**config.mk**
```make
export PLATFORM = asap7
export DESIGN_NAME = sim_run_monitor
export DESIGN_NICKNAME = d
export VERILOG_FILES = /design/src/rtl/sim_run_monitor.sv
export SDC_FILE = /design/constraint.sdc
export NUM_CORES = 1
export LEC_CHECK = 0
export BUFFER_PORTS_ARGS = -buffer_cell BUFx3_ASAP7_75t_R
export CAP_MARGIN = 20
export CORE_ASPECT_RATIO = 0.75
export CORE_MARGIN = 2.5
export CORE_UTILIZATION = 46
export CORNER = TC
export DETAILED_ROUTE_END_ITERATION = 8
export HOLD_SLACK_MARGIN = 12.0
export PLACE_DENSITY = 0.85
export SYNTH_ARGS = -nofsm -noshare
export SYNTH_HDL_FRONTEND = slang
export SYNTH_SLANG_ARGS = --single-unit
```
**constraint.sdc**
```tcl
# times in ps, capacitances in fF
create_clock -name clk -period 320 [get_ports clk]
set_input_delay 32 -clock clk [delete_from_list [all_inputs] [get_ports clk]]
set_output_delay 32 -clock clk [all_outputs]
set_load 5 [all_outputs]
```
**src/rtl/sim_run_monitor.sv**
```systemverilog
// Simulation run monitor: pulses the DUT reset, watches DUT memory writes against
// an ordered list of expected address/data pairs and reports pass, fail or timeout.
//
// state | meaning
// RST   | holding dut_reset high for RESET_CYCLES clocks
// RUN   | counting cycles, matching writes in order
// PASS  | every expected write seen (terminal)
// FAIL  | non-matching write with STRICT=1 (terminal)
// TMO   | TIMEOUT run cycles elapsed (terminal)
module sim_run_monitor #(
    parameter int DATA_W       = 32,
    parameter int ADDR_W       = 32,
    parameter int NUM_CHECKS   = 1,
    parameter logic [NUM_CHECKS*ADDR_W-1:0] EXP_ADDR = (NUM_CHECKS*ADDR_W)'(84),
    parameter logic [NUM_CHECKS*DATA_W-1:0] EXP_DATA = (NUM_CHECKS*DATA_W)'(7),
    parameter int RESET_CYCLES = 1,
    parameter int TIMEOUT      = 63,
    parameter int CNT_W        = 16,
    parameter int STRICT       = 0
) (
    input  logic              clk,
    input  logic              reset,
    input  logic              memwrite,
    input  logic [ADDR_W-1:0] adr,
    input  logic [DATA_W-1:0] writedata,
    output logic              dut_reset,
    output logic              done,
    output logic              pass,
    output logic              fail,
    output logic              timeout,
    output logic [4:0]        check_idx,
    output logic [CNT_W-1:0]  cycle_count,
    output logic [CNT_W-1:0]  write_count
);

    typedef enum logic [2:0] {
        S_RST  = 3'd0,
        S_RUN  = 3'd1,
        S_PASS = 3'd2,
        S_FAIL = 3'd3,
        S_TMO  = 3'd4
    } state_t;

    state_t            state;
    logic [7:0]        rst_cnt;
    logic [ADDR_W-1:0] exp_adr;
    logic [DATA_W-1:0] exp_dat;
    logic              hit;
    logic              miss;
    logic              last;
    logic              at_limit;

    // Slot select by loop keeps the index in range once check_idx reaches NUM_CHECKS.
    always_comb begin
        exp_adr = '0;
        exp_dat = '0;
        for (int k = 0; k < NUM_CHECKS; k++) begin
            if (check_idx == 5'(k)) begin
                exp_adr = EXP_ADDR[k*ADDR_W +: ADDR_W];
                exp_dat = EXP_DATA[k*DATA_W +: DATA_W];
            end
        end
    end

    assign hit      = memwrite && (adr == exp_adr) && (writedata == exp_dat);
    assign miss     = memwrite && !hit;
    assign last     = (check_idx == 5'(NUM_CHECKS - 1));
    assign at_limit = (cycle_count == CNT_W'(TIMEOUT - 1));

    always_ff @(posedge clk) begin
        if (reset) begin
            state       <= S_RST;
            rst_cnt     <= 8'(RESET_CYCLES - 1);
            dut_reset   <= 1'b1;
            done        <= 1'b0;
            pass        <= 1'b0;
            fail        <= 1'b0;
            timeout     <= 1'b0;
            check_idx   <= '0;
            cycle_count <= '0;
            write_count <= '0;
        end else begin
            case (state)
                S_RST: begin
                    if (rst_cnt == 8'd0) begin
                        state     <= S_RUN;
                        dut_reset <= 1'b0;
                    end else begin
                        rst_cnt <= rst_cnt - 8'd1;
                    end
                end
                S_RUN: begin
                    if (cycle_count != '1)
                        cycle_count <= cycle_count + 1'b1;
                    if (memwrite && write_count != '1)
                        write_count <= write_count + 1'b1;
                    if (hit)
                        check_idx <= check_idx + 5'd1;
                    // Pass beats fail beats timeout when they land on the same cycle.
                    if (hit && last) begin
                        state <= S_PASS;
                        pass  <= 1'b1;
                        done  <= 1'b1;
                    end else if (miss && STRICT != 0) begin
                        state <= S_FAIL;
                        fail  <= 1'b1;
                        done  <= 1'b1;
                    end else if (at_limit) begin
                        state   <= S_TMO;
                        timeout <= 1'b1;
                        done    <= 1'b1;
                    end
                end
                default: ;
            endcase
        end
    end

endmodule

```
==> Word-level counts from Yosys, hierarchy flattened <==
Cells that the tools add are included.
{ "op_classes": {"addsub": 4, "multipliers": 0, "n_div": 0, "magnitude_cmp": 0, "n_eq_ne": 8, "n_shift": 0, "mux": 8, "bitwise": 2, "n_reduce_logical": 18} }
{ "op_table": {"columns": ["cell", "count"], "rows": [
  ["$eq A32 B32 Y1", 2],
  ["$add A16 B1 Y16 const B", 2],
  ["$ne A16 B16 Y1 const B", 2],
  ["$eq A16 B6 Y1 const B", 1],
  ["$reduce_and A2 Y1", 7],
  ["$mux W3", 4],
  ["$logic_not A8 Y1", 1],
  ["$sub A8 B1 Y8 const B", 1],
  ["$mux W7", 1],
  ["$pmux W3 S2", 1],
  ["$reduce_and A3 Y1", 2],
  ["$add A5 B1 Y5 const B", 1],
  ["$logic_not A5 Y1", 1],
  ["$logic_and A1 B1 Y1", 4],
  ["$reduce_bool A2 Y1", 2],
  ["$eq A3 B1 Y1 const B", 1],
  ["$logic_not A3 Y1", 1],
  ["$ne A3 B3 Y1 const B", 1],
  ["$mux W1", 2],
  ["$ne A2 B2 Y1 const B", 1],
  ["$not A1 Y1", 2]
]} }
{ "word_totals": {"ff_bits": 52, "latchBits": 0, "ramBits": 0, "rom_bits": 0, "in_bits": 67, "output_inout_bits": 42, "mem_count": 0} }

==> Logic depth before layout (Yosys ltp) <==
Gate-level depths: netlist (run 1).
{ "depth": {"ltp_word": 8, "ltp_mapped": 7, "mapped_depth_nobuf": 6} }

==> Worst setup path after synthesis (run 1) <==
OpenSTA, ideal clock, no wires.
{ "synth_timing": {"kind": "flip-flop to flip-flop", "startpoint": "register write_count[7]", "endpoint": "register write_count[15]", "arrival_ps": 305.0, "t_required_ps": 298.4, "path_slack_ps": -6.6, "stages_incl_launch_ff": 7, "path_buffers": 0, "cell_sequence": "DFFHQNx1 OR5x1 OR3x1 OR5x1 OR4x1 OR3x1 OAI21x1"} }
{ "synth_via": {"elab_chain_cells": 3} }
{ "synth_lines": {"columns": ["item", "line", "source"], "rows": [
  ["start: declaration", "33", "output logic [CNT_W-1:0] write_count"],
  ["start signal: assignment", "96", "write_count <= write_count + 1'b1;"],
  ["branches (longest 3 deep; another with $add A16 B1 Y16)", null, null]
]} }
Several ways; the timed one is not identified.
A chain may end at the register's enable or synchronous reset.

==> Worst setup path in the final report (run 1) <==
{ "layout_timing": {"startpoint": "register write_count[4]", "endpoint": "register write_count[15]"} }
The elaborated chain is that of the path after synthesis.

==> results.toml, run 1 <==
[worst_setup_path]
path_max_fanout = 3
crit_path_start_kind = "register"
worstRegToRegCells = 6
reg2reg_to = "write_count[15]"
cp.required_ps = 362
critPathCaptureType = "register"
path_class = "reg2reg"
r2r_setup_slack_ps = 7
rr_startpoint = "write_count[4]"
worstPathArrival_ps = 356

[hold_path]
min-delay-start = "reset"
worstHoldEndpoint = "state[2]"
hold_depth = 4
hp-class = "in2reg"

[yosys]
syn-num-nets = 369
synthDistinctLibCells = 26
syn_inst = 302
ys.flop_type = "DFFHQNx1"
synth_seq_area_share = 0.400
synthArstFlopShare = 0
netlist_area_sq_um = 38.0
yosys_warnings = 1
syn-mean-instance-area_sq_um = 0.126
ys_ff_latch = 52

[routing]
drc_errors = 0
first_pass_iters = 2
wl_per_cell_microns = 2.05
drtIter0Drc = 105
ant_nets = 0
vias = 3320
totalWireLength_microns = 1020
viasPerCell = 6.67

[clocking]
clock_path_buffers = 2
htreeDepth = 2
cts.sinks = 52
cts_tree = "done"
cts_root_buffer = "BUFx2"
cts_resized = 0
clkSlewWorstSetupHoldPaths_ps = 49
clkLatencyLatePin_ps = 59
cts_inserted_buffers = 5

[sta]
maxSlewHeadroom = 0.776
fmax_mhz = 3190
hold_slack_ps = 25.3
slew_viol_final = 0
tightestPinTransition_ps = 71.8
setup_ws_ps = 6.70
skew_ps = 7.95
period_share = 0.979
period_minus_slack_ps = 313
hold_violations = 0
setup_viol = 0

[global_routing]
use_m3 = 0.106
use_m2 = 0.126
grt_pass1_wl_microns = 1580
grtUsagem4 = 0.0353
grt_busiest_layer = "M2"
overflow = 0
first_global_vias = 3170
grt_max_degree = 26
track_usage = 0.0602

[run]
maxCapViolations = 0

[outcome]
status = "complete, no violations"

[die]
io_pins = 109
initial_core_util = 0.482
std_cell_rows = 28
die_x_microns = 15.5
coreArea_sq_um = 78.8
dieArea_sq_um = 199
die_y_microns = 12.9

[placed_design]
place_ws_ps = -5.30
place_inst = 485
portBuffers = 107
hpwl_microns = 866
gp_congestion = 0.548

[power]
p_leak_nw = 55.1
p_per_area_mw_per_mm2 = 9850
peakVddDrop_mv = 3.51

[cells_and_area]
area_delta_synth_final_pct = 36.7
drive_gt1_frac = 0.437
nets = 508
diodes = 0
fin_cells = 498
fillers = 422
-- kinds of logic (layout without fill, tap and decap cells) --
kind of cell           after synthesis  after routing  synth area share
AO/OA/AOI/OAI                       42             42             0.122
flip-flops                          52             52             0.400
other                                1              1           0.00115
AND/OR/NAND/NOR                    131            131             0.333
XOR/XNOR                            15             15            0.0642
buffers and inverters               61            201            0.0799
-- worst max-delay path, cell delays in order (launching register included) --
cell      delay, ps
DFFHQNx1         63
OR5x1            58
OR3x1            33
OR5x1            46
OR4x1            50
OR3x1            37
OAI21x1           9
-- cell usage after synthesis, drive strengths merged, types with 2 or more instances --
| cell type | n | area share |
|---|---|---|
| DFFHQN | 52 | 0.40 |
| AND5 | 2 | 0.0061 |
| NAND2 | 12 | 0.028 |
| NAND3 | 3 | 0.013 |
| OR4 | 24 | 0.065 |
| INV | 51 | 0.059 |
| AND3 | 23 | 0.053 |
| AO21 | 9 | 0.021 |
| AND4 | 8 | 0.022 |
| OA211 | 2 | 0.0061 |
| OR3 | 15 | 0.035 |
| NOR2 | 7 | 0.016 |
| OR5 | 15 | 0.046 |
| AOI21 | 12 | 0.037 |
| OAI21 | 13 | 0.040 |
| OA21 | 5 | 0.013 |
| XNOR2 | 14 | 0.060 |
| OR2 | 8 | 0.018 |
| BUF | 10 | 0.021 |
| AND2 | 14 | 0.032 |
-- metrics by stage --
stage | total power [mW] | cell area, sq um | setup TNS (ps) | util
after floorplan | 0.387 | 38.0 | -2.82 | -
after global placement | 0.428 | 50.8 | -1.96 | 0.645
after detailed placement | 0.431 | 50.8 | -5.34 | 0.645
after CTS | 0.511 | 51.7 | 0 | 0.656
after global routing | 0.526 | 51.9 | -0.563 | 0.658
final | 0.511 | 51.9 | 0 | 0.658
-- cell usage in the layout (no fill, tap or decap), types with 2 or more instances in the layout --
cell	instances
OR5x1	15
AOI21x1	12
NAND2x1	12
XNOR2x2	12
AND3x1	22
OR4x1	24
NAND3x1	3
OAI21x1	13
NOR2x1	7
OA211x2	2
OA21x2	5
INVx1	51
OR2x2	8
XNOR2x1	2
AND4x1	8
AND5x1	2
AO21x1	9
DFFHQNx1	52
BUFx3	138
BUFx2	8
OR3x1	15
AND2x2	14
-- registers in the layout, indices dropped and copies added, names as in the netlist --
register and cells:
pass 1, rst_cnt 8, write_count 16, cycle_count 16, dut_reset 1, check_idx 5, state 3, timeout 1
done 1
-- timing repair --
action / CTS / global route
setup buffers: 0 / 2
setup endpoints to repair: 0 / 1
endpoints found under the hold margin: 14 / 0
hold buffers: 3 / 0
-- power breakdown --
part / internal [mW] / leakage, nW / total (mW) / switching [mW]
Clock: 0.0252 / 0.682 / 0.0878 / 0.0627
Sequential: 0.224 / 11.4 / 0.238 / 0.0141
Combinational: 0.0993 / 43.0 / 0.185 / 0.0855
-- metal layers --
layer	up-vias	routed length (microns)
M1	1318	-
M2	1681	378
M3	238	419
M4	83	134
M5	0	90
M6	0	0
M7	-	0
-- cell type report --
| class | count | area (sq um) | area share |
|---|---|---|---|
| clock buffers | 6 | 0.481 | 0.00927 |
| repair buffers | 142 | 12.4 | 0.240 |
| flip-flops and latches | 52 | 15.2 | 0.292 |
| clock inverters | 2 | 0.175 | 0.00337 |
| inverters | 51 | 2.23 | 0.0430 |
| well taps | 56 | 1.63 | 0.0315 |
| multi-input cells | 188 | 19.7 | 0.380 |
| tie cells | 1 | 0.0437 | 0.000843 |
-- how the worst max path moves through the flow --
stage / startpoint / endpoint / slack, ps / depth (start not counted)
after floorplan: write_count[7] / write_count[15] / -3 / 6
after global placement: adr[16] / check_idx[3] / -2 / 7
after detailed placement: adr[16] / check_idx[3] / -5 / 7
after CTS: write_count[7] / write_count[15] / 4 / 6
after global routing: write_count[4] / write_count[15] / -0.6 / 6
final: write_count[4] / write_count[15] / 7 / 6
Note: power is estimated with default switching activity, not from simulation.
==> run 2: changes to the inputs <==
- SETUP_SLACK_MARGIN: unset -> 15.0
==> run 2 against run 1 <==
  * Via count is 1.1% higher
  * Clock-buffer cell count increased by 1
  * Critical path depth stayed put
  * Worst setup slack better by 3.4 ps
  * Fmax is 1.1% higher
  * First-iteration DRC count fell by 51%
  * Utilization grew 1.7 points
  * Die area unchanged
  * Sequential power about the same
  * Combinational power is 2% higher
  * Critical endpoint unchanged
==> results.toml, run 2 (synthesis results as in run 1) <==
[sta]
setup_tns_ps = 0
period_share = 0.968
setup_viol = 0
tightestPinTransition_ps = 77.9
period_minus_slack_ps = 310
fmax_mhz = 3230
hold_violations = 0
rsz0062_at_grt = "yes"
maxSlewHeadroom = 0.757
slew_viol_final = 0
skew_ps = 6.11

[placed_design]
gp_congestion = 0.559
portBuffers = 107
hpwl_microns = 869
place_inst = 489

[die]
io_pins = 109
coreArea_sq_um = 78.8
die_y_microns = 12.9
dieArea_sq_um = 199
die_x_microns = 15.5
std_cell_rows = 28
initial_core_util = 0.482

[worst_setup_path]
cpLargestDelayFamily = "simple AND/OR/NAND/NOR gates"
crit_path_start_kind = "register"
worstPathArrival_ps = 350
rr_startpoint = "write_count[4]"
cp_slowest_cell = "DFFHQNx1"
cp_cell_sequence = "OR5x1, OR3x1, OR5x1, OR4x1, OR3x1, OAI21x1"
r2r_setup_slack_ps = 10
cp.required_ps = 360
path_max_fanout = 4
startpoint = "write_count[4]"
cp_num_buf_inv = 0
slowest_delay_ps = 62
critPathCaptureType = "register"
path_class = "reg2reg"

[hold_path]
min-delay-start = "reset"
hp-class = "in2reg"

[power]
p_leak_nw = 58.2
peakVddDrop_mv = 3.94
p_per_area_mw_per_mm2 = 9670
total_power_mw = 0.515

[clocking]
cts_tree = "done"
cts_root_buffer = "BUFx2"
cts_resized = 0
clkLatencyLatePin_ps = 57
cts_inserted_buffers = 5
clkSlewWorstSetupHoldPaths_ps = 46
clock_path_buffers = 2
cts.sinks = 52
htreeDepth = 2

[routing]
wl_per_cell_microns = 2.01
drtIter0Drc = 51
drc_errors = 0
totalWireLength_microns = 1030
viasPerCell = 6.54
vias = 3357
first_pass_iters = 4
ant_nets = 0

[global_routing]
first_global_vias = 3231
track_usage = 0.0599
grt_max_degree = 26
grt_pass1_wl_microns = 1560
overflow = 0

[cells_and_area]
reg_top3 = "cycle_count x16, write_count x16, rst_cnt x8"
fillers = 433
drive_gt1_frac = 0.455
mostFrequentLayoutCells = "BUFx3, DFFHQNx1, INVx1"
final_common_cell = "BUFx3"
fin_cells = 513
diodes = 0
area_delta_synth_final_pct = 40.2
nets = 523

[outcome]
status = "complete, no violations"

[run]
maxCapViolations = 0
==> run 2: changes by cell type in the layout (fill, tap and decap cells not counted) <==
cell | previous run | this run
BUFx3 | 138 | 153
BUFx4f | 1 | 2
INVx5 | 1 | 0
==> run 2: timing repair <==
action	CTS	global route
endpoints found under the setup margin	4	6
pin swaps	2	5
setup buffers	3	10
hold buffers	3	0
hold endpoints to repair	14	0
==> run 2: worst paths after layout <==
check | endpoint | cells past startpoint
worst max-delay path | write_count[15] | 6
worst min-delay path | write_count[15] | 5
worst max register to register | write_count[15] | 6
worst min register to register | done | 1
==> run 2: power by group <==
group | switching, mW | internal (mW)
registers | 0.0133 | 0.224
clock network | 0.0594 | 0.0287
logic | 0.0861 | 0.103
==> run 2: layout make-up <==
cell class	count	area [sq um]	share of cell area
multi-input cells	188	19.7	0.371
flip-flops and latches	52	15.2	0.285
repair buffers	157	13.7	0.258
inverters	51	2.23	0.0419
well taps	56	1.63	0.0307
clock buffers	7	0.598	0.0112
clock inverters	1	0.0729	0.00137
tie cells	1	0.0437	0.000822
==> run 2: tightest hold or removal path, cell delays in order <==
cell     delay [ps]
BUFx2            13
BUFx3            17
BUFx2            17
OR3x1            15
OAI21x1           7
==> run 2: layer usage <==
metal	wire [microns]	global-route usage	share of wire	up-vias
M4	118	0.0316	0.11	77
M6	0	0	0	0
M7	0	0	0	-
M2	383	0.124	0.37	1711
M5	91	0.0288	0.088	0
M1	-	-	-	1348
M3	439	0.109	0.43	221
==> run 2: metrics by stage <==
stage	hold slack, ps	utilization	setup WS [ps]	instance area, sq um
final	25.2	0.675	10.1	53.2
after global routing	23.1	0.675	3.23	53.2
after CTS	25.2	0.664	11.1	52.3
after detailed placement	52.2	0.650	4.20	51.2
after global placement	52.1	0.650	6.57	51.2
after floorplan	49.5	-	-2.82	38.0
==> run 3: changes to the inputs <==
- CORE_UTILIZATION: 46 -> 51
- PLACE_DENSITY: 0.85 -> 0.84
- clock period: 320 -> 300 ps (I/O delays scaled with it)
==> run 3 against run 2 <==
  * The run now ends with setup timing unresolved
  * Hold slack worse by 6.5 ps
  * Critical endpoint unchanged
  * Clock skew up 0.34 ps
  * Non-clock buffer count up 30
  * Via count up 7.2%
==> results.toml, run 3 (synthesis results as in run 1) <==
[placed_design]
place_inst = 495
hpwl_microns = 893
portBuffers = 107
place_ws_ps = -10.9
gp_congestion = 0.540

[cells_and_area]
mostFrequentLayoutCells = "BUFx3, DFFHQNx1, INVx1"
nets = 553
utilization = 0.814
reg_top3 = "cycle_count x16, write_count x16, rst_cnt x8"
fin_cells = 539
fillers = 318
final_common_cell = "BUFx3"
area_delta_synth_final_pct = 48.8
drive_gt1_frac = 0.495
diodes = 0

[sta]
fmax_mhz = 3220
tightestPinTransition_ps = 57.9
period_minus_slack_ps = 310
maxSlewHeadroom = 0.819
setup_ws_ps = -10.2
rsz0062_at_grt = "yes"
setup_viol = 1
period_share = 1.03
skew_ps = 6.45
slew_viol_final = 0
hold_violations = 0
hold_slack_ps = 18.7

[clocking]
clkSlewWorstSetupHoldPaths_ps = 50
cts.sinks = 52
cts_inserted_buffers = 5
clkLatencyLatePin_ps = 59
cts_root_buffer = "BUFx2"
clock_path_buffers = 2
cts_tree = "done"
htreeDepth = 2

[global_routing]
grt_pass1_wl_microns = 1710
overflow = 0
grt_max_degree = 20
track_usage = 0.0709
first_global_vias = 3358

[power]
p_per_area_mw_per_mm2 = 11300
combPwrFrac = 0.363
total_power_mw = 0.637
power.switching_mw = 0.183
p_leak_nw = 64.9
power.share.clock = 0.245
p_int_mw = 0.454
seqPwrFrac = 0.392
power_switching_share = 0.288
peakVddDrop_mv = 5.19

[routing]
viasPerCell = 6.68
ant_nets = 0
drc_errors = 0
wl_per_cell_microns = 2.13
drtIter0Drc = 66
first_pass_iters = 3
totalWireLength_microns = 1150
vias = 3600

[die]
initial_core_util = 0.547
std_cell_rows = 26
die_y_microns = 12.5
dieArea_sq_um = 187
io_pins = 109
die_x_microns = 15.0
coreArea_sq_um = 69.4

[hold_path]
hp-class = "in2reg"

[worst_setup_path]
path_class = "reg2reg"
critPathCaptureType = "register"
crit_path_start_kind = "register"
worstPathArrival_ps = 352
path_max_fanout = 3
cp.required_ps = 342

[outcome]
status = "finished with violations"
violations = "setup timing"

[run]
maxCapViolations = 0
## run 3: cell types whose count changed in the layout (fill, tap and decap cells not counted), moves of 2 or more
cell	change
BUFx2	+10
BUFx24	+2
BUFx3	+19
NAND2x1	-2
NAND2x2	+2
## run 3: path summary, 6_finish.rpt
path	from	end	slack, ps	cells past startpoint
setup reg to reg	write_count[6]	write_count[15]	-10	6
setup / recovery	write_count[6]	write_count[15]	-10	6
hold reg to reg	write_count[15]	write_count[15]	61	1
hold / removal	reset	rst_cnt[7]	19	4
## run 3: final cells by class
class | count | area (sq um) | area share
tie | 1 | 0.0437 | 0.000774
sequential | 52 | 15.2 | 0.268
clock buffer | 8 | 1.36 | 0.0240
inverter | 51 | 2.23 | 0.0395
multi-input combinational | 188 | 19.9 | 0.352
tap | 52 | 1.52 | 0.0268
timing repair buffer | 187 | 16.3 | 0.288
## run 3: stage by stage
step	instance area, sq um	setup TNS (ps)
after floorplan	38.0	-52.6
after detailed placement	51.9	-16.2
after global placement	51.9	-8.63
after CTS	55.5	-6.61
after global routing	56.5	-24.1
final	56.5	-10.2
## run 3: critical path, stage by stage (launching register included)
cell	delay, ps
DFFHQNx1	64
OR5x1	53
OR3x1	32
OR5x1	46
OR4x1	50
OR3x1	37
OAI21x1	10
## run 3: repair_timing
item | in CTS | in global routing
gates resized for setup | 4 | 0
setup buffers | 13 | 12
pin swaps | 27 | 23
hold endpoints to repair | 14 | 0
gates cloned | 0 | 0
hold buffers | 13 | 0
setup endpoints to repair | 24 | 29
## run 3: power by group through the flow
stage	Combinational (mW)	Clock (mW)	Sequential, mW
after floorplan	0.148	0	0.265
final	0.231	0.156	0.250
after detailed placement	0.203	0	0.261
after CTS	0.220	0.156	0.251
after global placement	0.200	0	0.260
after global routing	0.240	0.161	0.251
## run 3: routing by layer
metal	up-vias	global-route usage	wire length, microns
M5	0	0.0251	66
M2	1885	0.161	443
M3	261	0.122	467
M1	1409	-	-
M7	-	0	0
M6	0	0	0
M4	45	0.0395	172
